The PDK used here is ASAP7 with modified .lib files: the timing, capacitance and power values were changed, while the .lef, .gds and wire RC files are unchanged. All results below are for the modified .lib, and differ from what the original PDK gives.

File: src/rtl/load_store_unit_if.sv
`default_nettype none
// ============================================================================
// Module   : load_store_unit_if
// Purpose  : Data-memory bus between the load/store unit and the memory slave.
//            Word-addressed request carrying byte enables and lane-replicated
//            write data; bus_ready completes a transfer while bus_req is high.
// Signals  : bus_req   - request, held until the transfer completes or times out
//            bus_we    - 1 = write, 0 = read
//            bus_addr  - word address (low two bits always zero)
//            bus_be    - byte enables, lane i = bits 8i+7:8i
//            bus_wdata - store data, replicated across lanes
//            bus_rdata - read data, valid while bus_ready is high
//            bus_ready - transfer completion from the slave
// Revision : 1.0 - initial release
// ============================================================================
interface load_store_unit_if;
  logic        bus_req;
  logic        bus_we;
  logic [31:0] bus_addr;
  logic [3:0]  bus_be;
  logic [31:0] bus_wdata;
  logic [31:0] bus_rdata;
  logic        bus_ready;

  modport master (
    output bus_req, bus_we, bus_addr, bus_be, bus_wdata,
    input  bus_rdata, bus_ready
  );

  modport slave (
    input  bus_req, bus_we, bus_addr, bus_be, bus_wdata,
    output bus_rdata, bus_ready
  );
endinterface
`default_nettype wire

File: src/rtl/load_store_unit.sv
`default_nettype none
// ============================================================================
// Module   : load_store_unit
// Purpose  : Byte/halfword/word loads and stores with RISC-V funct3 semantics
//            between the core datapath and the data-memory bus. Generates byte
//            enables and lane-replicated store data, sign/zero-extends loads,
//            runs a req/ready handshake with a timeout and stalls the core
//            until each access completes.
// Ports    : clk       - rising-edge clock
//            reset     - synchronous, active-low reset
//            MemRead   - load request
//            MemWrite  - store request (wins when both are set)
//            Funct3    - access size / signedness
//            Addr      - byte address
//            WrData    - store data
//            LoadData  - extended load result, held outside the DONE cycle
//            Stall     - hold PC and register writes
//            Fault     - one-cycle pulse: misaligned address or illegal funct3
//            BusErr    - one-cycle pulse: bus timeout
//            bus       - data-memory bus (master side)
// Revision : 1.0 - initial release
// ============================================================================
module load_store_unit #(
  parameter int TIMEOUT = 255
) (
  input  logic                     clk,
  input  logic                     reset,
  input  logic                     MemRead,
  input  logic                     MemWrite,
  input  logic [2:0]               Funct3,
  input  logic [31:0]              Addr,
  input  logic [31:0]              WrData,
  output logic [31:0]              LoadData,
  output logic                     Stall,
  output logic                     Fault,
  output logic                     BusErr,
  load_store_unit_if.master        bus
);

  localparam int              CW         = (TIMEOUT > 1) ? $clog2(TIMEOUT) : 1;
  localparam logic [CW-1:0]   C_TMO_LAST = CW'(TIMEOUT - 1);

  localparam logic [1:0] C_IDLE = 2'd0;
  localparam logic [1:0] C_REQ  = 2'd1;
  localparam logic [1:0] C_DONE = 2'd2;

  logic [1:0]    state_q, state_d;
  logic          we_q, we_d;
  logic [2:0]    f3_q, f3_d;
  logic [1:0]    off_q, off_d;
  logic [31:0]   addr_q, addr_d;
  logic [3:0]    be_q, be_d;
  logic [31:0]   wdata_q, wdata_d;
  logic [CW-1:0] cnt_q, cnt_d;
  logic [31:0]   load_q, load_d;
  logic          fault_q, fault_d;
  logic          buserr_q, buserr_d;

  // Request decode from the live core inputs (used only in IDLE)
  logic [3:0]  w_be;
  logic [31:0] w_wdata;
  logic        w_f3_ok;
  logic        w_align_ok;
  logic        w_legal;

  always_comb begin
    w_be    = 4'b0000;
    w_wdata = WrData;
    unique case (Funct3[1:0])
      2'b00: begin
        w_be    = 4'b0001 << Addr[1:0];
        w_wdata = {4{WrData[7:0]}};
      end
      2'b01: begin
        w_be    = Addr[1] ? 4'b1100 : 4'b0011;
        w_wdata = {2{WrData[15:0]}};
      end
      2'b10:   w_be = 4'b1111;
      default: w_be = 4'b0000;
    endcase

    if (MemWrite) w_f3_ok = (Funct3[2] == 1'b0) && (Funct3[1:0] != 2'b11);
    else          w_f3_ok = (Funct3 inside {3'b000, 3'b001, 3'b010, 3'b100, 3'b101});

    unique case (Funct3[1:0])
      2'b01:   w_align_ok = (Addr[0] == 1'b0);
      2'b10:   w_align_ok = (Addr[1:0] == 2'b00);
      default: w_align_ok = 1'b1;
    endcase
  end

  assign w_legal = w_f3_ok && w_align_ok;

  // Lane selection and extension of the returning read data
  logic [7:0]  w_byte;
  logic [15:0] w_half;
  logic [31:0] w_ext;

  always_comb begin
    w_byte = bus.bus_rdata[{off_q, 3'b000} +: 8];
    w_half = off_q[1] ? bus.bus_rdata[31:16] : bus.bus_rdata[15:0];
    unique case (f3_q)
      3'b000:  w_ext = {{24{w_byte[7]}}, w_byte};
      3'b001:  w_ext = {{16{w_half[15]}}, w_half};
      3'b100:  w_ext = {24'd0, w_byte};
      3'b101:  w_ext = {16'd0, w_half};
      default: w_ext = bus.bus_rdata;
    endcase
  end

  // State register
  always_ff @(posedge clk) begin
    if (!reset) begin
      state_q  <= C_IDLE;
      we_q     <= 1'b0;
      f3_q     <= 3'd0;
      off_q    <= 2'd0;
      addr_q   <= 32'd0;
      be_q     <= 4'd0;
      wdata_q  <= 32'd0;
      cnt_q    <= '0;
      load_q   <= 32'd0;
      fault_q  <= 1'b0;
      buserr_q <= 1'b0;
    end else begin
      state_q  <= state_d;
      we_q     <= we_d;
      f3_q     <= f3_d;
      off_q    <= off_d;
      addr_q   <= addr_d;
      be_q     <= be_d;
      wdata_q  <= wdata_d;
      cnt_q    <= cnt_d;
      load_q   <= load_d;
      fault_q  <= fault_d;
      buserr_q <= buserr_d;
    end
  end

  // Next-state logic
  always_comb begin
    state_d  = state_q;
    we_d     = we_q;
    f3_d     = f3_q;
    off_d    = off_q;
    addr_d   = addr_q;
    be_d     = be_q;
    wdata_d  = wdata_q;
    cnt_d    = cnt_q;
    load_d   = load_q;
    fault_d  = 1'b0;
    buserr_d = 1'b0;
    unique case (state_q)
      C_IDLE: begin
        if (MemRead || MemWrite) begin
          we_d    = MemWrite;
          f3_d    = Funct3;
          off_d   = Addr[1:0];
          addr_d  = {Addr[31:2], 2'b00};
          be_d    = w_be;
          wdata_d = w_wdata;
          cnt_d   = '0;
          if (w_legal) begin
            state_d = C_REQ;
          end else begin
            // Rejected without touching the bus
            state_d = C_DONE;
            fault_d = 1'b1;
            if (!MemWrite) load_d = 32'd0;
          end
        end
      end
      C_REQ: begin
        if (bus.bus_ready) begin
          state_d = C_DONE;
          if (!we_q) load_d = w_ext;
        end else if (cnt_q == C_TMO_LAST) begin
          state_d  = C_DONE;
          buserr_d = 1'b1;
          load_d   = 32'd0;
        end else begin
          cnt_d = cnt_q + 1'b1;
        end
      end
      // One cycle with Stall low lets the core retire the instruction
      // before IDLE samples the request lines again.
      C_DONE:  state_d = C_IDLE;
      default: state_d = C_IDLE;
    endcase
  end

  // Outputs
  always_comb begin
    Stall = (state_q == C_REQ) || ((state_q == C_IDLE) && (MemRead || MemWrite));
  end

  assign bus.bus_req   = (state_q == C_REQ);
  assign bus.bus_we    = we_q;
  assign bus.bus_addr  = addr_q;
  assign bus.bus_be    = be_q;
  assign bus.bus_wdata = wdata_q;
  assign LoadData      = load_q;
  assign Fault         = fault_q;
  assign BusErr        = buserr_q;

endmodule
`default_nettype wire

File: src/flat_wrapper.sv
// flat-port wrapper written by rule: the top's interface ports become plain ports
module load_store_unit_flat 
#(
  parameter int TIMEOUT = 255
)
  (clk, reset, MemRead, MemWrite, Funct3, Addr, WrData, LoadData, Stall, Fault, BusErr, bus_bus_req, bus_bus_we, bus_bus_addr, bus_bus_be, bus_bus_wdata, bus_bus_rdata, bus_bus_ready);
  load_store_unit_if bus_i ();
  input  logic clk;
  input  logic reset;
  input  logic MemRead;
  input  logic MemWrite;
  input  logic [2:0] Funct3;
  input  logic [31:0] Addr;
  input  logic [31:0] WrData;
  output logic [31:0] LoadData;
  output logic Stall;
  output logic Fault;
  output logic BusErr;
  output wire logic [$bits(bus_i.bus_req)-1:0] bus_bus_req;
  output wire logic [$bits(bus_i.bus_we)-1:0] bus_bus_we;
  output wire logic [$bits(bus_i.bus_addr)-1:0] bus_bus_addr;
  output wire logic [$bits(bus_i.bus_be)-1:0] bus_bus_be;
  output wire logic [$bits(bus_i.bus_wdata)-1:0] bus_bus_wdata;
  input wire logic [$bits(bus_i.bus_rdata)-1:0] bus_bus_rdata;
  input wire logic [$bits(bus_i.bus_ready)-1:0] bus_bus_ready;
  assign bus_bus_req = bus_i.bus_req;
  assign bus_bus_we = bus_i.bus_we;
  assign bus_bus_addr = bus_i.bus_addr;
  assign bus_bus_be = bus_i.bus_be;
  assign bus_bus_wdata = bus_i.bus_wdata;
  assign bus_i.bus_rdata = bus_bus_rdata;
  assign bus_i.bus_ready = bus_bus_ready;
  load_store_unit #(.TIMEOUT(TIMEOUT)) u_core (.clk(clk), .reset(reset), .MemRead(MemRead), .MemWrite(MemWrite), .Funct3(Funct3), .Addr(Addr), .WrData(WrData), .LoadData(LoadData), .Stall(Stall), .Fault(Fault), .BusErr(BusErr), .bus(bus_i));
endmodule
File: config.mk
export PLATFORM = asap7
export DESIGN_NAME = load_store_unit_flat
export DESIGN_NICKNAME = d
export VERILOG_FILES = /design/src/rtl/load_store_unit_if.sv /design/src/rtl/load_store_unit.sv /design/src/flat_wrapper.sv
export SDC_FILE = /design/constraint.sdc
export NUM_CORES = 1
export LEC_CHECK = 0
export BUFFER_PORTS_ARGS = -buffer_cell BUFx2_ASAP7_75t_R
export CORE_ASPECT_RATIO = 0.5
export CORE_MARGIN = 1.2
export CORE_UTILIZATION = 43
export CORNER = TC
export CTS_CLUSTER_SIZE = 8
export DETAILED_ROUTE_END_ITERATION = 7
export PLACE_DENSITY = 0.75
export SYNTH_ARGS = -nofsm -noshare
export SYNTH_HDL_FRONTEND = slang
export SYNTH_SLANG_ARGS = --single-unit
export TC_NLDM_LIB_FILES = /design/modified/asap7sc7p5t_AO_RVT_TT_nldm_211120.lib /design/modified/asap7sc7p5t_INVBUF_RVT_TT_nldm_220122.lib /design/modified/asap7sc7p5t_OA_RVT_TT_nldm_211120.lib /design/modified/asap7sc7p5t_SIMPLE_RVT_TT_nldm_211120.lib /design/modified/asap7sc7p5t_SEQ_RVT_TT_nldm_220123.lib
File: constraint.sdc
# times in ps, capacitances in fF
create_clock -name clk -period 930 [get_ports clk]
set_input_delay 93 -clock clk [delete_from_list [all_inputs] [get_ports clk]]
set_output_delay 93 -clock clk [all_outputs]
set_load 0.5 [all_outputs]
File: asap7_excerpts/config.mk
# From asap7/config.mk (excerpt)
# A value set with ?= is a default, which the design's own settings replace.
export DONT_USE_CELLS          = *x1p*_ASAP7* *xp*_ASAP7*
export DONT_USE_CELLS          += SDF* ICG*
export IO_PLACER_H             ?= M4
export IO_PLACER_V             ?= M5
export PLACE_DENSITY ?= 0.60
export MIN_ROUTING_LAYER       ?= M2
export MIN_CLK_ROUTING_LAYER   ?= M4
export MAX_ROUTING_LAYER       ?= M7
File: asap7_excerpts/tech.lef
# From asap7/lef/asap7_tech_1x_201209.lef (excerpt)
LAYER M1
  TYPE ROUTING ;
  DIRECTION VERTICAL ;
  PITCH 0.036 ;
  WIDTH 0.018 ;
END M1
LAYER M2
  TYPE ROUTING ;
  DIRECTION HORIZONTAL ;
  WIDTH 0.018 ;
  PITCH 0.045 0.036 ;
END M2
LAYER M3
  TYPE ROUTING ;
  DIRECTION VERTICAL ;
  PITCH 0.036 ;
  WIDTH 0.018 ;
END M3
LAYER M4
  TYPE ROUTING ;
  DIRECTION HORIZONTAL ;
  PITCH 0.048 ;
  WIDTH 0.024 ;
END M4
LAYER M5
  TYPE ROUTING ;
  DIRECTION VERTICAL ;
  PITCH 0.048 ;
  WIDTH 0.024 ;
END M5
LAYER M6
  TYPE ROUTING ;
  DIRECTION HORIZONTAL ;
  PITCH 0.064 ;
  WIDTH 0.032 ;
END M6
LAYER M7
  TYPE ROUTING ;
  DIRECTION VERTICAL ;
  PITCH 0.064 ;
  WIDTH 0.032 ;
  TYPE ROUTING ;
  DIRECTION VERTICAL ;
END M7
# From asap7/lef/asap7sc7p5t_28_R_1x_220121a.lef (excerpt)
SITE asap7sc7p5t
  CLASS CORE ;
  SIZE 0.054 BY 0.270 ;
END asap7sc7p5t
File: asap7_excerpts/setRC.tcl
# From asap7/setRC.tcl (excerpt)
# Resistance in kohm and capacitance in fF, per um of wire. Final timing uses extracted values instead.
set_layer_rc -layer M2 -resistance 4.62311E-02 -capacitance 1.84542E-01
set_layer_rc -layer M3 -resistance 3.63251E-02 -capacitance 1.53955E-01
set_layer_rc -layer M4 -resistance 2.03083E-02 -capacitance 1.89434E-01
set_layer_rc -layer M5 -resistance 1.93005E-02 -capacitance 1.71593E-01
set_layer_rc -layer M6 -resistance 1.18619E-02 -capacitance 1.76146E-01
set_layer_rc -layer M7 -resistance 1.25311E-02 -capacitance 1.47030E-01
set_wire_rc -signal -resistance 3.23151E-02 -capacitance 1.73323E-01
set_wire_rc -clock -resistance 5.13971E-02 -capacitance 1.44549E-01
File: asap7_excerpts/modified/cells.lib
/* modified .lib (not the original values) */
/* Excerpt of the modified library that the flow read. It holds, for a selection of cell families,
   the type with the most instances after synthesis of the first run. Some cells of the worst setup
   path after layout of the first run are included. Some of that path's arcs have their delay table,
   with only the index points near the path's slews and loads. Of an arc's conditions, only those
   that set its delay on the path are kept. The other tables are samples, cut to their first index
   points. Units and nominal conditions, the same in each file, are given once. Everything else is
   left out. */
/* /design/modified/asap7sc7p5t_AO_RVT_TT_nldm_211120.lib (modified) */
library (asap7sc7p5t_AO_RVT_TT_nldm_211120) {
  delay_model : table_lookup;
  capacitive_load_unit (1,ff);
  leakage_power_unit : "1pW";
  time_unit : "1ps";
  voltage_unit : "1V";
  input_threshold_pct_fall : 50;
  input_threshold_pct_rise : 50;
  nom_voltage : 0.7;
  output_threshold_pct_fall : 50;
  output_threshold_pct_rise : 50;
  slew_lower_threshold_pct_fall : 10;
  slew_lower_threshold_pct_rise : 10;
  slew_upper_threshold_pct_fall : 90;
  slew_upper_threshold_pct_rise : 90;
  lu_table_template (delay_template_7x7_x1) {
    variable_1 : input_net_transition;
    variable_2 : total_output_net_capacitance;
  }
  power_lut_template (power_template_7x7_x1) {
    variable_1 : input_transition_time;
    variable_2 : total_output_net_capacitance;
  }
  cell (AO21x1_ASAP7_75t_R) {
    area : 0.08748;
    leakage_power () {
      value : 55.8132;
    }
    pin (Y) {
      direction : output;
      function : "(A1 * A2) + (B)";
      timing () {
        related_pin : "B";
        timing_sense : positive_unate;
        timing_type : combinational;
        when : "(!A1 * A2)";
        cell_fall (delay_template_7x7_x1) {
          index_1 ("160, 320");
          index_2 ("0.72, 1.44, 2.88");
          values ( \
            "71.9006, 77.627, 86.9999", \
            "93.4598, 99.9245, 110.071" \
          );
        }
      }
      internal_power () {
        related_pin : "B";
        when : "(!A1 * !A2)";
        rise_power (power_template_7x7_x1) {
          index_1 ("5, 10, 20");
          index_2 ("0.72, 1.44");
          values ( \
            "0.149587, 0.155586", \
            "0.14343, 0.149091", \
            "0.137397, 0.142168" \
          );
        }
      }
    }
    pin (A1) {
      direction : input;
      capacitance : 0.834037;
    }
    pin (A2) {
      direction : input;
      capacitance : 0.85503;
    }
    pin (B) {
      direction : input;
      capacitance : 0.856106;
    }
  }
}
/* /design/modified/asap7sc7p5t_INVBUF_RVT_TT_nldm_220122.lib (modified) */
library (asap7sc7p5t_INVBUF_RVT_TT_nldm_211120) {
  lu_table_template (delay_template_7x7_x1) {
    variable_1 : input_net_transition;
    variable_2 : total_output_net_capacitance;
  }
  cell (BUFx2_ASAP7_75t_R) {
    area : 0.0729;
    leakage_power () {
      value : 66.8487;
    }
    pin (Y) {
      direction : output;
      function : "A";
      timing () {
        related_pin : "A";
        timing_sense : positive_unate;
        timing_type : combinational;
        cell_fall (delay_template_7x7_x1) {
          index_1 ("20, 40");
          index_2 ("1.44, 2.88");
          values ( \
            "26.4561, 29.7692", \
            "33.6011, 37.098" \
          );
        }
      }
    }
    pin (A) {
      direction : input;
      capacitance : 0.737305;
    }
  }
  cell (BUFx3_ASAP7_75t_R) {
    area : 0.08748;
    pin (Y) {
      direction : output;
      function : "A";
      timing () {
        related_pin : "A";
        timing_sense : positive_unate;
        timing_type : combinational;
        cell_fall (delay_template_7x7_x1) {
          index_1 ("20, 40, 80");
          index_2 ("46.08, 92.16");
          values ( \
            "80.1501, 135.61", \
            "87.3396, 142.787", \
            "97.7045, 153.158" \
          );
        }
      }
    }
    pin (A) {
      direction : input;
      capacitance : 0.868834;
    }
  }
  cell (INVx1_ASAP7_75t_R) {
    area : 0.04374;
    leakage_power () {
      value : 29.6721;
    }
    pin (Y) {
      direction : output;
      function : "!A";
      timing () {
        related_pin : "A";
        timing_sense : negative_unate;
        timing_type : combinational;
        cell_rise (delay_template_7x7_x1) {
          index_1 ("5, 10, 20");
          index_2 ("0.72, 1.44");
          values ( \
            "7.39065, 10.5301", \
            "9.30832, 12.429", \
            "12.4047, 16.3374" \
          );
        }
      }
    }
    pin (A) {
      direction : input;
      capacitance : 0.737714;
    }
  }
}
/* /design/modified/asap7sc7p5t_OA_RVT_TT_nldm_211120.lib (modified) */
library (asap7sc7p5t_OA_RVT_TT_nldm_211120) {
  lu_table_template (delay_template_7x7_x1) {
    variable_1 : input_net_transition;
    variable_2 : total_output_net_capacitance;
  }
  power_lut_template (power_template_7x7_x1) {
    variable_1 : input_transition_time;
    variable_2 : total_output_net_capacitance;
  }
  cell (OA211x2_ASAP7_75t_R) {
    area : 0.11664;
    leakage_power () {
      value : 115.666;
    }
    pin (Y) {
      direction : output;
      function : "(A1 * B * C) + (A2 * B * C)";
      timing () {
        related_pin : "C";
        timing_sense : positive_unate;
        timing_type : combinational;
        when : "(A1 * A2 * B)";
        cell_fall (delay_template_7x7_x1) {
          index_1 ("40, 80, 160");
          index_2 ("1.44, 2.88, 5.76");
          values ( \
            "73.1678, 79.1479, 88.6287", \
            "94.2142, 100.292, 109.789", \
            "127.154, 133.91, 144.347" \
          );
        }
      }
      internal_power () {
        related_pin : "C";
        when : "(!A1 * A2 * B)";
        rise_power (power_template_7x7_x1) {
          index_1 ("5, 10");
          index_2 ("1.44, 2.88");
          values ( \
            "0.178802, 0.184675", \
            "0.176929, 0.182935" \
          );
        }
      }
    }
    pin (A1) {
      direction : input;
      capacitance : 0.693091;
    }
    pin (A2) {
      direction : input;
      capacitance : 0.734009;
    }
    pin (B) {
      direction : input;
      capacitance : 0.559213;
    }
    pin (C) {
      direction : input;
      capacitance : 0.574325;
    }
  }
}
/* /design/modified/asap7sc7p5t_SIMPLE_RVT_TT_nldm_211120.lib (modified) */
library (asap7sc7p5t_SIMPLE_RVT_TT_nldm_211120) {
  lu_table_template (delay_template_7x7_x1) {
    variable_1 : input_net_transition;
    variable_2 : total_output_net_capacitance;
  }
  cell (AND2x2_ASAP7_75t_R) {
    area : 0.08748;
    leakage_power () {
      value : 79.3866;
    }
    pin (Y) {
      direction : output;
      function : "(A * B)";
      timing () {
        related_pin : "A";
        timing_sense : positive_unate;
        timing_type : combinational;
        cell_rise (delay_template_7x7_x1) {
          index_1 ("5, 10");
          index_2 ("1.44, 2.88, 5.76");
          values ( \
            "21.78, 25.7962, 32.774", \
            "23.1376, 27.1417, 34.1464" \
          );
        }
      }
    }
    pin (A) {
      direction : input;
      capacitance : 0.642824;
    }
    pin (B) {
      direction : input;
      capacitance : 0.700008;
    }
  }
  cell (NAND2x1_ASAP7_75t_R) {
    area : 0.08748;
    leakage_power () {
      value : 82.112;
    }
    pin (Y) {
      direction : output;
      function : "(!A) + (!B)";
      timing () {
        related_pin : "A";
        timing_sense : negative_unate;
        timing_type : combinational;
        cell_rise (delay_template_7x7_x1) {
          index_1 ("5, 10, 20");
          index_2 ("0.72, 1.44");
          values ( \
            "9.75447, 12.5408", \
            "11.3669, 14.2448", \
            "14.8057, 17.6292" \
          );
        }
      }
    }
    pin (A) {
      direction : input;
      capacitance : 1.0793;
    }
    pin (B) {
      direction : input;
      capacitance : 1.07946;
    }
  }
  cell (NOR2x1_ASAP7_75t_R) {
    area : 0.08748;
    leakage_power () {
      value : 35.287;
    }
    pin (Y) {
      direction : output;
      function : "(!A * !B)";
      timing () {
        related_pin : "A";
        timing_sense : negative_unate;
        timing_type : combinational;
        cell_rise (delay_template_7x7_x1) {
          index_1 ("5, 10, 20");
          index_2 ("0.72, 1.44, 2.88");
          values ( \
            "12.6298, 16.4477, 23.9691", \
            "14.6759, 18.524, 26.0845", \
            "17.9245, 22.2065, 29.8076" \
          );
        }
      }
    }
    pin (A) {
      direction : input;
      capacitance : 1.0314;
    }
    pin (B) {
      direction : input;
      capacitance : 1.0477;
    }
  }
  cell (OR2x2_ASAP7_75t_R) {
    area : 0.08748;
    leakage_power () {
      value : 61.5763;
    }
    pin (Y) {
      direction : output;
      function : "(A) + (B)";
      timing () {
        related_pin : "A";
        timing_sense : positive_unate;
        timing_type : combinational;
        cell_rise (delay_template_7x7_x1) {
          index_1 ("5, 10");
          index_2 ("1.44, 2.88, 5.76");
          values ( \
            "17.9425, 21.2142, 27.0668", \
            "19.6533, 22.9404, 28.7958" \
          );
        }
      }
    }
    pin (A) {
      direction : input;
      capacitance : 0.562456;
    }
    pin (B) {
      direction : input;
      capacitance : 0.578048;
    }
  }
  cell (TIELOx1_ASAP7_75t_R) {
    area : 0.04374;
    leakage_power () {
      value : 1.47348;
    }
    pin (L) {
      direction : output;
      function : "0";
    }
  }
  cell (XNOR2x2_ASAP7_75t_R) {
    area : 0.16038;
    leakage_power () {
      value : 144.288;
    }
    pin (Y) {
      direction : output;
      function : "(A * B) + (!A * !B)";
      timing () {
        related_pin : "A";
        timing_sense : positive_unate;
        timing_type : combinational;
        when : "B";
        cell_rise (delay_template_7x7_x1) {
          index_1 ("5, 10, 20");
          index_2 ("1.44, 2.88, 5.76");
          values ( \
            "28.6004, 33.4272, 41.7162", \
            "30.1084, 34.9345, 43.2252", \
            "33.0446, 37.8547, 46.1146" \
          );
        }
      }
    }
    pin (A) {
      direction : input;
      capacitance : 1.46871;
    }
    pin (B) {
      direction : input;
      capacitance : 1.41993;
    }
  }
}
/* /design/modified/asap7sc7p5t_SEQ_RVT_TT_nldm_220123.lib (modified) */
library (asap7sc7p5t_SEQ_RVT_TT_nldm_220123) {
  lu_table_template (delay_template_7x7) {
    variable_1 : input_net_transition;
    variable_2 : total_output_net_capacitance;
  }
  power_lut_template (passive_power_template_7x1) {
    variable_1 : input_transition_time;
  }
  cell (DFFHQNx1_ASAP7_75t_R) {
    area : 0.2916;
    leakage_power () {
      value : 158.519;
    }
    pin (QN) {
      direction : output;
      function : "IQN";
      timing () {
        related_pin : "CLK";
        timing_sense : non_unate;
        timing_type : rising_edge;
        cell_fall (delay_template_7x7) {
          index_1 ("20, 40, 80");
          index_2 ("2.88, 5.76, 11.52");
          values ( \
            "102.966, 122.978, 156.199", \
            "112.027, 132.043, 165.287", \
            "124.49, 144.518, 177.749" \
          );
        }
      }
    }
    pin (CLK) {
      direction : input;
      capacitance : 0.674125;
      internal_power () {
        when : "(!D * !QN)";
        fall_power (passive_power_template_7x1) {
          index_1 ("5, 10");
          values ( \
            "0.700081, 0.695894" \
          );
        }
      }
    }
    pin (D) {
      direction : input;
      capacitance : 0.793527;
    }
    ff (IQN,IQNN) {
      clocked_on : "CLK";
      next_state : "!D";
    }
  }
}
Results with the modified .lib:
Word-level counts from Yosys, hierarchy flattened
Index checks and enable logic that the tools add are counted.
{"block": "totals", "out_inout_bits": 105, "ff_bits": 116, "wordCells": 80, "input_bits": 104}
{"block": "classes", "n_mux": 25, "n_eq_ne": 19, "n_bitwise": 4, "addsub": 1, "shift": 2, "reduce_logical": 18}
{"cell": "$mux 32", "count": 6}
{"cell": "$pmux 32 s2", "count": 2}
{"cell": "$pmux 32 s4", "count": 1}
{"cell": "$shiftx 32x6->8", "count": 1}
{"cell": "$mux 8", "count": 3}
{"cell": "$mux 16", "count": 1}
{"cell": "$pmux 8 s2", "count": 1}
{"cell": "$eq 3x3->1 const B", "count": 4}
{"cell": "$pmux 4 s3", "count": 1}
{"cell": "$ne 2x2->1 const B", "count": 5}
{"cell": "$add 8x1->8 const B", "count": 1}
{"cell": "$eq 8x8->1 const B", "count": 1}
{"cell": "$mux 2", "count": 4}
{"cell": "$eq 3x1->1 const B", "count": 2}
{"cell": "$logic_not 2->1", "count": 3}
{"cell": "$logic_not 3->1", "count": 2}
{"cell": "$reduce_and 6->1", "count": 1}
{"cell": "$reduce_bool 5->1", "count": 1}
{"cell": "$eq 2x1->1 const B", "count": 2}
{"cell": "$mux 4", "count": 1}
{"cell": "$not 1->1", "count": 4}
{"cell": "$pmux 2 s2", "count": 1}
{"cell": "$reduce_and 2->1", "count": 2}
{"cell": "$reduce_and 4->1", "count": 1}
{"cell": "other kinds (13)", "count": 18}

Logic depth before layout (Yosys ltp)
Gate-level depths: netlist of the first run.
{"block": "depth", "word_depth": 7, "depth_mapped": 8, "depth_no_buf": 5}

Least setup slack after synthesis of the first run
Ideal clock, no wire load.
{"block": "synth_timing", "path_type": "reg2reg", "startpoint": "reg u_core.cnt_q[3]", "endpoint": "reg u_core.load_q[21] (netlist: u_core.LoadData[21])", "path_buffers": 1, "t_arrival_ps": 452.8, "stages_incl_launch_ff": 7, "setup_ps": 14.0, "required_time_ps": 916.0, "path_slack_ps": 463.1, "cell_sequence": "DFFHQNx1 > NOR3x1 > AND4x1 > OAI21x1 > NOR3x2 > BUFx6f > AO32x1"}
{"block": "synth_between", "elab_chain_len": 3}
{"item": "from (decl)", "line": "load_store_unit.sv:54", "rtl": "logic [CW-1:0] cnt_q, cnt_d;"}
{"item": "from (signal assigned)", "line": "load_store_unit.sv:133", "rtl": "cnt_q <= cnt_d;"}
{"item": "$eq 8x8->1", "line": "load_store_unit.sv:177", "rtl": "end else if (cnt_q == C_TMO_LAST) begin"}
{"item": "$ne 3x1->1 (no line)"}
{"item": "$reduce_and 6->1 (no line)"}
{"item": "to (signal assigned)", "line": "load_store_unit.sv:134", "rtl": "load_q <= load_d;"}
{"item": "to (decl)", "line": "load_store_unit.sv:55", "rtl": "logic [31:0] load_q, load_d;"}
No other way between the ends.
A chain may end at the register's enable or synchronous reset.

Final worst setup path of the first run
{"block": "layout_timing", "startpoint": "reg u_core.state_q[1]", "endpoint": "out Stall"}
{"block": "layout_between", "elab_chain_len": 3, "word_cells_on_any_way": 4}
{"item": "from (decl)", "line": "load_store_unit.sv:47", "rtl": "logic [1:0] state_q, state_d;"}
{"item": "from (signal assigned)", "line": "load_store_unit.sv:126", "rtl": "state_q <= state_d;"}
{"item": "$logic_not 2->1", "line": "load_store_unit.sv:194", "rtl": "Stall = (state_q == C_REQ) || ((state_q == C_IDLE) && (MemRead || MemWrite));"}
{"item": "$logic_and 1x1->1", "line": "load_store_unit.sv:194"}
{"item": "$logic_or 1x1->1 *", "line": "load_store_unit.sv:194"}
{"item": "to (decl)", "line": "flat_wrapper.sv:16", "rtl": "output logic Stall;"}
Mark *: on every way between the ends. The rest lies on a longest branch, timed or not.

Use of the excerpt's cells after synthesis of the first run
{"cell_type": "INVx1", "count": 123, "area_um2": 5.380}
{"cell_type": "DFFHQNx1", "count": 116, "area_um2": 33.826}
{"cell_type": "OA211x2", "count": 89, "area_um2": 10.381}
{"cell_type": "AO21x1", "count": 65, "area_um2": 5.686}
{"cell_type": "OR2x2", "count": 55, "area_um2": 4.811}
{"cell_type": "BUFx2", "count": 44, "area_um2": 3.208}
{"cell_type": "AND2x2", "count": 23, "area_um2": 2.012}
{"cell_type": "NAND2x1", "count": 11, "area_um2": 0.962}
{"cell_type": "XNOR2x2", "count": 5, "area_um2": 0.802}
{"cell_type": "BUFx3", "count": 5, "area_um2": 0.437}
{"cell_type": "NOR2x1", "count": 3, "area_um2": 0.262}
{"cell_type": "TIELOx1", "count": 1, "area_um2": 0.044}
{"cell_type": "other types (22)", "count": 116, "area_um2": 14.799}
{"cell_type": "total", "count": 656, "area_um2": 82.610}

Cell delays on the worst setup path of the routed design of the first run
Extracted parasitics: loads include the wires, and delays are computed at the effective capacitance, not at the whole load.
{"block": "layout_launch", "path_type": "reg2out", "launch_clock_arrival_ps": 107.1}
{"cell_type": "DFFHQNx1", "arc": "CLK to QN", "edge_in_out": "rise to fall", "wire_delay_in_ps": 0.0, "input_slew_ps": 20.2, "fanout": 9, "output_load_fF": 8.59, "arc_delay_ps": 138.9, "out_arrival_ps": 246.0}
{"cell_type": "OA211x2", "arc": "C to Y", "edge_in_out": "fall to fall", "wire_delay_in_ps": 0.8, "input_slew_ps": 119.8, "fanout": 2, "output_load_fF": 2.32, "arc_delay_ps": 114.5, "out_arrival_ps": 361.3}
{"cell_type": "BUFx3", "arc": "A to Y", "edge_in_out": "fall to fall", "wire_delay_in_ps": 0.1, "input_slew_ps": 31.4, "fanout": 75, "output_load_fF": 60.22, "arc_delay_ps": 90.8, "out_arrival_ps": 452.2}
{"cell_type": "AO21x1", "arc": "B to Y", "edge_in_out": "fall to fall", "wire_delay_in_ps": 3.8, "input_slew_ps": 175.6, "fanout": 1, "output_load_fF": 0.93, "arc_delay_ps": 75.7, "out_arrival_ps": 531.7}
{"cell_type": "BUFx2", "arc": "A to Y", "edge_in_out": "fall to fall", "wire_delay_in_ps": 0.1, "input_slew_ps": 23.9, "fanout": 1, "output_load_fF": 0.75, "arc_delay_ps": 26.2, "out_arrival_ps": 558.0}
{"block": "layout_capture", "t_arrival_ps": 558.1, "required_time_ps": 837.0, "path_slack_ps": 278.9}

Results with the modified .lib:
==> flow_metrics.tcl, run 1 <==
set metrics [dict create \
    cts_tree "built" \
    slew_viol_final 0 \
    numPortBuffers 206 \
    rsz0062_at_grt "false" \
    syn-instance-count 656 \
    grt_pass1_vias 6408 \
    drtAntennaViolNets 0 \
    cp.required_ps 837 \
    core-area_um2 185 \
    synth_compound_area_share_pct 32.8 \
    critPathMaxStageDelay_ps 139 \
    setup_viol 0 \
    path_cells "OA211x2 > BUFx3 > AO21x1 > BUFx2" \
    slowest_stage "DFFHQNx1" \
    fmax_mhz 1540 \
    dp_hpwl_mm 1.55 \
    hp-class "input pin to flop" \
    worstMarginPinSlew_ps 272 \
    avgSynthCellArea_um2 0.126 \
    placed_area_um2 96.4 \
    power.density_nw_per_um2 5860 \
    synth-xor-area-share_pct 1.16 \
    start_util_pct 44.7 \
    postCtsSetupBuffers 0 \
    grt_max_degree 76 \
    async_reset_ff_share_pct 0 \
    path_class "flop to output pin" \
    avgViaCountPerCell 7.35 \
    clk_pin_slew_worst_paths_ps 20 \
    num_vias 6759 \
    fin_crit_sh_pct 70.0 \
    diodes 0 \
    first_pass_iters 4 \
    cts_max_path_buffers 2 \
    crit_path_max_fanout 75 \
    startpoint_type "flop" \
    grtUsageTotal_pct 9.27 \
    htree_levels 4 \
    ys_types 34 \
    finalHoldViolations 0 \
    pin_count 209 \
    drtIter0Drc 207 \
    num_rows 35 \
    crit_path_end_kind "output pin" \
    stdcell_area_um2 101 \
    die-height_um 12.2 \
    yosys_warnings 1 \
    final_layout_size_suffix_gt1_share_pct 52.5 \
    cp.arrival_ps 558 \
    fin_skew_ps 7.08 \
    synth_comb_area_leader "compound AO/OA/AOI/OAI gates" \
    post_drt_wl_per_cell_um 2.26 \
    nNetsFinal 941 \
    drcViolationCount 0 \
    netlist_area_um2 82.6 \
    synth-seq-cells 116 \
    seq_area_frac_synth_pct 40.9 \
    die-width_um 22.0 \
    relSlewSlack_pct 14.9 \
    area_growth_pct 22.5 \
    synthAdderAreaFrac_pct 0 \
    synth_ff_type "DFFHQNx1" \
    cts_made_buffers 17 \
    p_leak_nw 53.1 \
    status "complete, no violations" \
    clock_latency_ps 107 \
    grt-ovfl-total 0 \
    clockRootBuffer "BUFx4" \
    ctsHoldBuffers 0 \
    synth-simple-area-share_pct 14.0 \
    dieArea_um2 268 \
    cts-resized-gates 0 \
    peakVddDrop_mv 1.83 \
    place_congestion 0.565 \
    period_needed_ps 651 \
    fin_setup_tns_ps 0 \
    grt_pass1_wl_mm 3.21 \
    clock-sinks 116 \
    drt_wl_total_mm 2.08 \
    cap_violations 0 \
]
-- registers in the layout, indices dropped and copies added (netlist names) --
signal	flops
u_core.LoadData	32
u_core.BusErr	1
u_core.bus.bus_be	4
u_core.Fault	1
u_core.off_q	2
u_core.bus.bus_wdata	32
u_core.bus.bus_addr	30
u_core.f3_q	3
u_core.bus.bus_we	1
u_core.cnt_q	8
u_core.state_q	2
-- synthesized netlist by cell type (2+ instances only) --
| cell | count | area [um^2] |
|---|---|---|
| DFFHQNx1 | 116 | 33.8 |
| INVx1 | 123 | 5.38 |
| AO22x1 | 17 | 2.23 |
| AND2x2 | 23 | 2.01 |
| AO221x1 | 9 | 1.31 |
| OR2x2 | 55 | 4.81 |
| OAI21x1 | 2 | 0.233 |
| AO222x2 | 5 | 0.875 |
| BUFx3 | 5 | 0.437 |
| AO31x2 | 6 | 1.40 |
| OAI22x1 | 3 | 0.437 |
| AND4x1 | 10 | 1.02 |
| BUFx2 | 44 | 3.21 |
| AO32x1 | 19 | 2.22 |
| AND3x1 | 12 | 1.05 |
| XNOR2x2 | 5 | 0.802 |
| NAND2x1 | 11 | 0.962 |
| NOR2x1 | 3 | 0.262 |
| OA21x2 | 15 | 1.53 |
| NOR3x1 | 2 | 0.321 |
| OA211x2 | 89 | 10.4 |
| OR3x1 | 5 | 0.437 |
| AO21x1 | 65 | 5.69 |
| AOI221x1 | 2 | 0.408 |
-- placed cells by master (no fill, tap or decap), types with 2 or more instances in the layout --
cell type	n
AND3x1	12
AO22x1	17
AND2x2	23
XNOR2x2	5
INVx5	6
OR3x1	5
OA21x2	15
NOR2x1	3
OAI22x1	3
AO21x1	64
OAI21x1	2
INVx3	3
AO32x1	19
OA211x2	89
AO21x2	2
AOI221x1	2
AO221x1	9
OR2x2	55
DFFHQNx1	116
AND4x1	10
BUFx10	16
AO31x2	6
BUFx3	5
TIELOx1	2
NOR3x1	2
INVx1	123
NAND2x1	11
AO222x2	5
BUFx2	206
INVx4	3
-- power breakdown --
| group | internal, mW | leakage (nW) | switching (mW) | total (mW) |
|---|---|---|---|---|
| registers | 0.202 | 17.9 | 0.00712 | 0.209 |
| clock network | 0.151 | 3.41 | 0.0909 | 0.242 |
| logic | 0.0785 | 31.7 | 0.0632 | 0.142 |
-- logic make-up (layout without fill, tap and decap cells) --
| logic type | count (synthesis) | after routing |
|---|---|---|
| xor gates and xnor gates | 6 | 6 |
| and+or+nand+nor | 125 | 125 |
| other | 1 | 2 |
| AOI/OAI and AO/OA | 235 | 235 |
| DFF | 116 | 116 |
| buffers and inverters | 173 | 366 |
-- per-stage QoR --
step	setup WS, ps	cells	utilization (%)	hold WS [ps]	power (mW)
final	279	920	54.8	21.2	0.593
after global routing	254	920	54.8	16.9	0.607
after CTS	274	920	54.8	19.8	0.595
after detailed placement	299	888	52.2	115	0.358
after global placement	310	888	52.2	115	0.357
after floorplan	463	657	-	106	0.321
-- path summary, 6_finish.rpt --
check,from,endpoint,slack (ps),cells after the start
max reg2reg,u_core.off_q[1],u_core.LoadData[20],285,5
min reg2reg,u_core.LoadData[21],u_core.LoadData[21],114,2
max,u_core.state_q[1],Stall,279,4
min,bus_bus_ready,u_core.BusErr,21,3
-- final cells by class --
cell class              count  area [um^2]
clock inverters            13         1.21
repair buffers            211         15.5
inverters                 123         5.38
fillers                   947         83.5
well taps                  70         2.04
clock buffers              19         3.56
tie cells                   2       0.0875
flip-flops and latches    116         33.8
multi-input cells         366         39.6
-- metal layers --
metal / GRT usage [%] / vias to the layer above / wire (um)
M1: - / 2635 / -
M2: 20.1 / 3480 / 768
M3: 17.3 / 484 / 934
M4: 3.76 / 160 / 228
M5: 4.55 / 0 / 147
M6: 0 / 0 / 0
M7: 0 / - / 0
-- critical path, delay by kind of cell (launching register included) --
family	cells	cell delay, ps
AO/OA/AOI/OAI	2	190
flip-flops	1	139
buffers and inverters	2	117
Power figures use the tool's default switching activity.
==> inputs of run 2 (changes only) <==
--- a/config.mk
+++ b/config.mk
@@ -12,7 +12,7 @@
 export CORNER = TC
 export CTS_CLUSTER_SIZE = 8
 export DETAILED_ROUTE_END_ITERATION = 7
-export PLACE_DENSITY = 0.75
+export PLACE_DENSITY = 0.78
 export SYNTH_ARGS = -nofsm -noshare
 export SYNTH_HDL_FRONTEND = slang
 export SYNTH_SLANG_ARGS = --single-unit
==> constraint.sdc (replaced) <==
# times in ps, capacitances in fF
create_clock -name clk -period 533 [get_ports clk]
set_input_delay 53.3 -clock clk [delete_from_list [all_inputs] [get_ports clk]]
set_output_delay 53.3 -clock clk [all_outputs]
set_load 0.5 [all_outputs]
Results with the modified .lib:
==> flow_metrics.tcl, run 2 (synthesized netlist as in run 1, its figures left out) <==
set metrics [dict create \
    status "complete, no violations" \
    avgViaCountPerCell 7.22 \
    diodes 0 \
    fmax_mhz 1930 \
    clock_latency_ps 108 \
    total_power_mw 1.06 \
    cap_violations 0 \
    fin_skew_ps 8.51 \
    rsz0062_at_grt "false" \
    drcViolationCount 0 \
    nNetsFinal 999 \
    p_seq_share_pct 34.3 \
    cp.required_ps 480 \
    relSlewSlack_pct 21.4 \
    hp-class "input pin to flop" \
    power.density_nw_per_um2 10000 \
    p_int_mw 0.783 \
    grt_pass1_wl_mm 3.33 \
    critPathMaxStageDelay_ps 102 \
    numPortBuffers 206 \
    drtIter0Drc 164 \
    first_pass_iters 4 \
    setup_viol 0 \
    slowest_stage "DFFHQNx1" \
    grtUsageTotal_pct 9.61 \
    die-width_um 22.0 \
    fin_crit_sh_pct 97.2 \
    power_frac_clock_pct 40.5 \
    final_layout_size_suffix_gt1_share_pct 55.6 \
    clockRootBuffer "BUFx4" \
    r2r_cells 5 \
    crit_path_max_fanout 75 \
    wl_m3_um 985 \
    grt-ovfl-total 0 \
    final_common_cell "BUFx2" \
    post_drt_wl_per_cell_um 2.22 \
    cp.arrival_ps 465 \
    num_vias 7055 \
    peakVddDrop_mv 2.98 \
    grt_pass1_vias 6729 \
    layout_common_cells "BUFx2 (254), INVx1 (123), DFFHQNx1 (116), OA211x2 (89), AO21x1 (64)" \
    dieArea_um2 268 \
    crit_path_end_kind "output pin" \
    num_rows 35 \
    clk_pin_slew_worst_paths_ps 20 \
    p_leak_nw 55.3 \
    path_cells "BUFx3 > OA211x2 > BUFx6f > AO21x1 > BUFx2" \
    m4_length_um 234 \
    dp_hpwl_mm 1.55 \
    p_sw_mw 0.276 \
    drt_wl_total_mm 2.17 \
    slew_viol_final 0 \
    postCtsSetupBuffers 0 \
    whs_ps 4.99 \
    r2r-start "u_core.off_q[1]" \
    place_congestion 0.564 \
    startpoint "u_core.state_q[1]" \
    grt_max_degree 117 \
    worstMarginPinSlew_ps 252 \
    startpoint_type "flop" \
    die-height_um 12.2 \
    clock-sinks 116 \
    drtAntennaViolNets 0 \
    htree_levels 4 \
    crit_end "Stall" \
    period_needed_ps 518 \
    area_growth_pct 27.9 \
    finalHoldViolations 0 \
    rrSetupSlack_ps 26 \
    path_class "flop to output pin" \
    pin_count 209 \
    netSwitchingFraction_pct 26.0 \
    core-area_um2 185 \
    drt-m2-wl_um 808 \
    cts_tree "built" \
    power_frac_comb_pct 25.3 \
    cts_max_path_buffers 2 \
    rr_endpoint "u_core.LoadData[15]" \
    cts_made_buffers 17 \
    start_util_pct 44.7 \
]
-- run 2: power groups by stage --
stage          sequential, mW  combinational [mW]  clock [mW]
2_1_floorplan           0.374               0.186           0
3_3_place_gp            0.375               0.254           0
3_5_place_dp            0.375               0.255           0
4_1_cts                 0.363               0.266       0.432
5_1_grt                 0.364               0.278       0.440
6_report                0.363               0.267       0.429
-- run 2: repair_timing --
item                                   in CTS  in global routing
resized for setup                           1                  0
hold buffers                               45                  3
endpoints found under the hold margin      43                  3
setup endpoints to repair                  16                  0
-- run 2: area by class of cell --
| class | instances | area (um^2) |
|---|---|---|
| Tap cell | 70 | 2.04 |
| Clock inverter | 8 | 0.714 |
| Multi-Input combinational cell | 366 | 39.6 |
| Clock buffer | 23 | 4.02 |
| Tie cell | 2 | 0.0875 |
| Sequential cell | 116 | 33.8 |
| Inverter | 123 | 5.38 |
| Fill cell | 916 | 79.1 |
| Timing Repair Buffer | 269 | 20.0 |
-- run 2: worst max-delay path, delay by kind of cell (launching register included) --
kind	cells	cell delay (ps)
AO/OA/AOI/OAI	2	136
buffers and inverters	3	113
flip-flops	1	102
-- run 2: stage by stage --
step | instances | util, % | worst slack [ps] | TNS, ps | area (um^2)
finish | 977 | 57.2 | 14.8 | 0 | 106
global route | 977 | 57.2 | 3.53 | 0 | 106
CTS | 974 | 57.1 | 1.15 | 0 | 105
detailed placement | 898 | 52.7 | -5.92 | -43.9 | 97.4
floorplan | 657 | - | 66.1 | 0 | 82.7
global placement | 898 | 52.7 | 7.51 | 0 | 97.4
-- run 2: metal layers --
metal  GRT usage, %  part of all wire (%)  vias up
M1                -                     -     2750
M2             20.7                    37     3623
M3             18.3                    45      527
M4             3.93                    11      155
M5             4.18                   6.4        0
M6                0                     0        0
M7                0                     0        -
-- run 2: worst min path at each step --
| stage | endpoint | cells after the start | startpoint |
|---|---|---|---|
| 2_1_floorplan | u_core.BusErr | 2 | bus_bus_ready |
| 3_3_place_gp | u_core.BusErr | 3 | bus_bus_ready |
| 3_5_place_dp | u_core.BusErr | 3 | bus_bus_ready |
| 4_1_cts | u_core.bus.bus_addr[3] | 3 | Addr[3] |
| 5_1_grt | u_core.bus.bus_addr[5] | 3 | Addr[5] |
| 6_report | u_core.bus.bus_addr[27] | 3 | Addr[27] |
==> inputs of run 3 (changes only) <==
--- a/config.mk
+++ b/config.mk
@@ -5,6 +5,7 @@
 export SDC_FILE = /design/constraint.sdc
 export NUM_CORES = 1
 export LEC_CHECK = 0
+export ABC_AREA = 1
 export BUFFER_PORTS_ARGS = -buffer_cell BUFx2_ASAP7_75t_R
 export CORE_ASPECT_RATIO = 0.5
 export CORE_MARGIN = 1.2
@@ -12,7 +13,7 @@
 export CORNER = TC
 export CTS_CLUSTER_SIZE = 8
 export DETAILED_ROUTE_END_ITERATION = 7
-export PLACE_DENSITY = 0.78
+export PLACE_DENSITY = 0.76
 export SYNTH_ARGS = -nofsm -noshare
 export SYNTH_HDL_FRONTEND = slang
 export SYNTH_SLANG_ARGS = --single-unit
Results with the modified .lib:
==> flow_metrics.tcl, run 3 <==
set metrics [dict create \
    num_vias 7563 \
    syn-instance-count 860 \
    grt-ovfl-total 0 \
    multi_input_area_um2 51.8 \
    m4_length_um 178 \
    crit_family "simple AND/OR/NAND/NOR gates" \
    fin_ws_ps 25.4 \
    area_growth_pct 26.9 \
    postCtsSetupBuffers 0 \
    critPathBufInv 3 \
    path_cells "NAND2x1 > INVx2 > NAND2x2 > INVx2 > NAND2x2 > INVx3 > AO22x1" \
    die-height_um 13.2 \
    startpoint_type "flop" \
    p_sw_mw 0.338 \
    slowest_stage "DFFHQNx1" \
    post_drt_wl_per_cell_um 1.88 \
    p_seq_share_pct 29.6 \
    status "complete, no violations" \
    synth_area_leaders "DFFHQNx1 (34%), NAND2x1 (19%), NAND3x1 (12%)" \
    relSlewSlack_pct 35.2 \
    clock-sinks 116 \
    setup_viol 0 \
    seq_area_frac_synth_pct 33.9 \
    numPortBuffers 206 \
    start_util_pct 44.1 \
    grt_pass1_vias 7638 \
    grt_pass1_wl_mm 3.67 \
    async_reset_ff_share_pct 0 \
    synth_commonest_cells "NAND2x1 (220), INVx1 (172), DFFHQNx1 (116), NAND3x1 (72), AO21x1 (58)" \
    fin_skew_ps 8.19 \
    cp.arrival_ps 591 \
    p_leak_nw 70.3 \
    avgSynthCellArea_um2 0.116 \
    pin_count 209 \
    synth_ff_type "DFFHQNx1" \
    drtAntennaViolNets 0 \
    grtUsageTotal_pct 8.97 \
    finalHoldViolations 0 \
    nNetsFinal 1239 \
    diodes 0 \
    crit_path_end_kind "flop" \
    ys_types 29 \
    first_pass_iters 4 \
    rsz0062_at_grt "false" \
    crit_path_max_fanout 46 \
    synth_top_area_cell "DFFHQNx1" \
    netlist.area_leader.share_pct 33.9 \
    cts_tree "built" \
    register_area_um2 33.8 \
    final_layout_size_suffix_gt1_share_pct 35.7 \
    p_int_mw 0.916 \
    power.density_nw_per_um2 9900 \
    slew_viol_final 0 \
    fmax_mhz 1970 \
    fillers 1158 \
    wl_m3_mm 1.10 \
    dieArea_um2 316 \
    htree_levels 4 \
    layout_common_cells "BUFx2 (286), NAND2x1 (220), INVx1 (171), DFFHQNx1 (115), NAND3x1 (72)" \
    grt_max_degree 47 \
    synth-seq-cells 116 \
    core-area_um2 226 \
    fin_setup_tns_ps 0 \
    hp-class "input pin to flop" \
    fin_crit_sh_pct 95.2 \
    placed_area_um2 114 \
    clock_latency_ps 100 \
    drt-m2-wl_um 832 \
    place_congestion 0.581 \
    cts_max_path_buffers 2 \
    num_rows 39 \
    post-place-ws_ps 47.7 \
    yosysMostFrequentCell "NAND2x1" \
    critPathMaxStageDelay_ps 118 \
    worstMarginPinSlew_ps 207 \
    yosys_warnings 1 \
    dp_hpwl_mm 1.75 \
    total_power_mw 1.25 \
    cap_violations 0 \
    clk_pin_slew_worst_paths_ps 16 \
    peakVddDrop_mv 5.51 \
    period_needed_ps 508 \
    clockRootBuffer "BUFx8" \
    die-width_um 23.9 \
    avgViaCountPerCell 6.17 \
    netlist_area_um2 99.8 \
    netSwitchingFraction_pct 26.9 \
    drt_wl_total_mm 2.31 \
    cp.required_ps 616 \
    final_common_cell "BUFx2" \
    stdcell_area_um2 127 \
    power_frac_clock_pct 47.0 \
    power_frac_comb_pct 23.5 \
    drtIter0Drc 158 \
    path_class "flop to flop" \
    cts_made_buffers 17 \
    drcViolationCount 0 \
]
## run 3: changes by cell type after synthesis, moves of 18 or more
| cell | before | now |
|---|---|---|
| AO22x1 | 17 | 51 |
| AO32x1 | 19 | 1 |
| BUFx2 | 44 | 18 |
| INVx1 | 123 | 172 |
| INVx2 | 0 | 36 |
| NAND2x1 | 11 | 220 |
| NAND3x1 | 0 | 72 |
| OA211x2 | 89 | 0 |
| OR2x2 | 55 | 8 |
## run 3: power by group through the flow
stage / clock (mW) / sequential [mW] / combinational [mW]
6_report: 0.589 / 0.371 / 0.294
5_1_grt: 0.603 / 0.372 / 0.307
4_1_cts: 0.593 / 0.371 / 0.295
3_5_place_dp: 0 / 0.380 / 0.278
3_3_place_gp: 0 / 0.380 / 0.276
2_1_floorplan: 0 / 0.379 / 0.219
## run 3: per-stage QoR
stage	std cells	util, %	hold slack, ps
after floorplan	861	-	58.8
after global placement	1116	50.5	85.0
after detailed placement	1116	50.5	85.3
after CTS	1224	55.9	0.0551
after global routing	1225	56.0	1.50
final	1225	56.0	4.06
## run 3: layer usage
| metal | track usage (%) | part of all wire (%) | up-vias |
|---|---|---|---|
| M7 | 0 | 0 | - |
| M5 | 5.35 | 8.4 | 0 |
| M6 | 0 | 0 | 0 |
| M3 | 17.8 | 48 | 395 |
| M2 | 17.8 | 36 | 3811 |
| M1 | - | - | 3173 |
| M4 | 3.02 | 7.7 | 184 |
## run 3: worst paths after layout
kind	startpoint	slack [ps]	to	depth (start not counted)
worst min register to register	u_core.cnt_q[3]	93	u_core.cnt_q[3]	2
worst max-delay path	u_core.state_q[1]	25	u_core.bus.bus_addr[29]	7
worst max register to register	u_core.state_q[1]	25	u_core.bus.bus_addr[29]	7
worst min-delay path	WrData[14]	4	u_core.bus.bus_wdata[14]	4
## run 3: what timing repair did
item                       4_1_cts  5_1_grt
gates resized for setup          0        0
setup endpoints to repair        0        0
hold endpoints to repair        45        1
hold buffers                    77        1
## run 3: cell families after synthesis
group	synth area share (%)
simple gates	36.6
buf+inv	14.2
compound gates	15.2
flops	33.9
other cells	0.0438
## run 3: cell type report
type                    instances  share of cell area (%)
multi-input cells             487                    40.9
flip-flops and latches        116                    26.7
clock inverters                 9                   0.622
inverters                     214                    8.00
tie cells                       2                  0.0691
well taps                      78                    1.80
clock buffers                  22                    4.58
repair buffers                297                    17.3
## run 3: worst reg2reg max path, delay by kind of cell, from the launching register on
family          cells  stage delay (ps)
compound gates      1              107
flops               1              118
simple gates        3              138
buf+inv             3              128
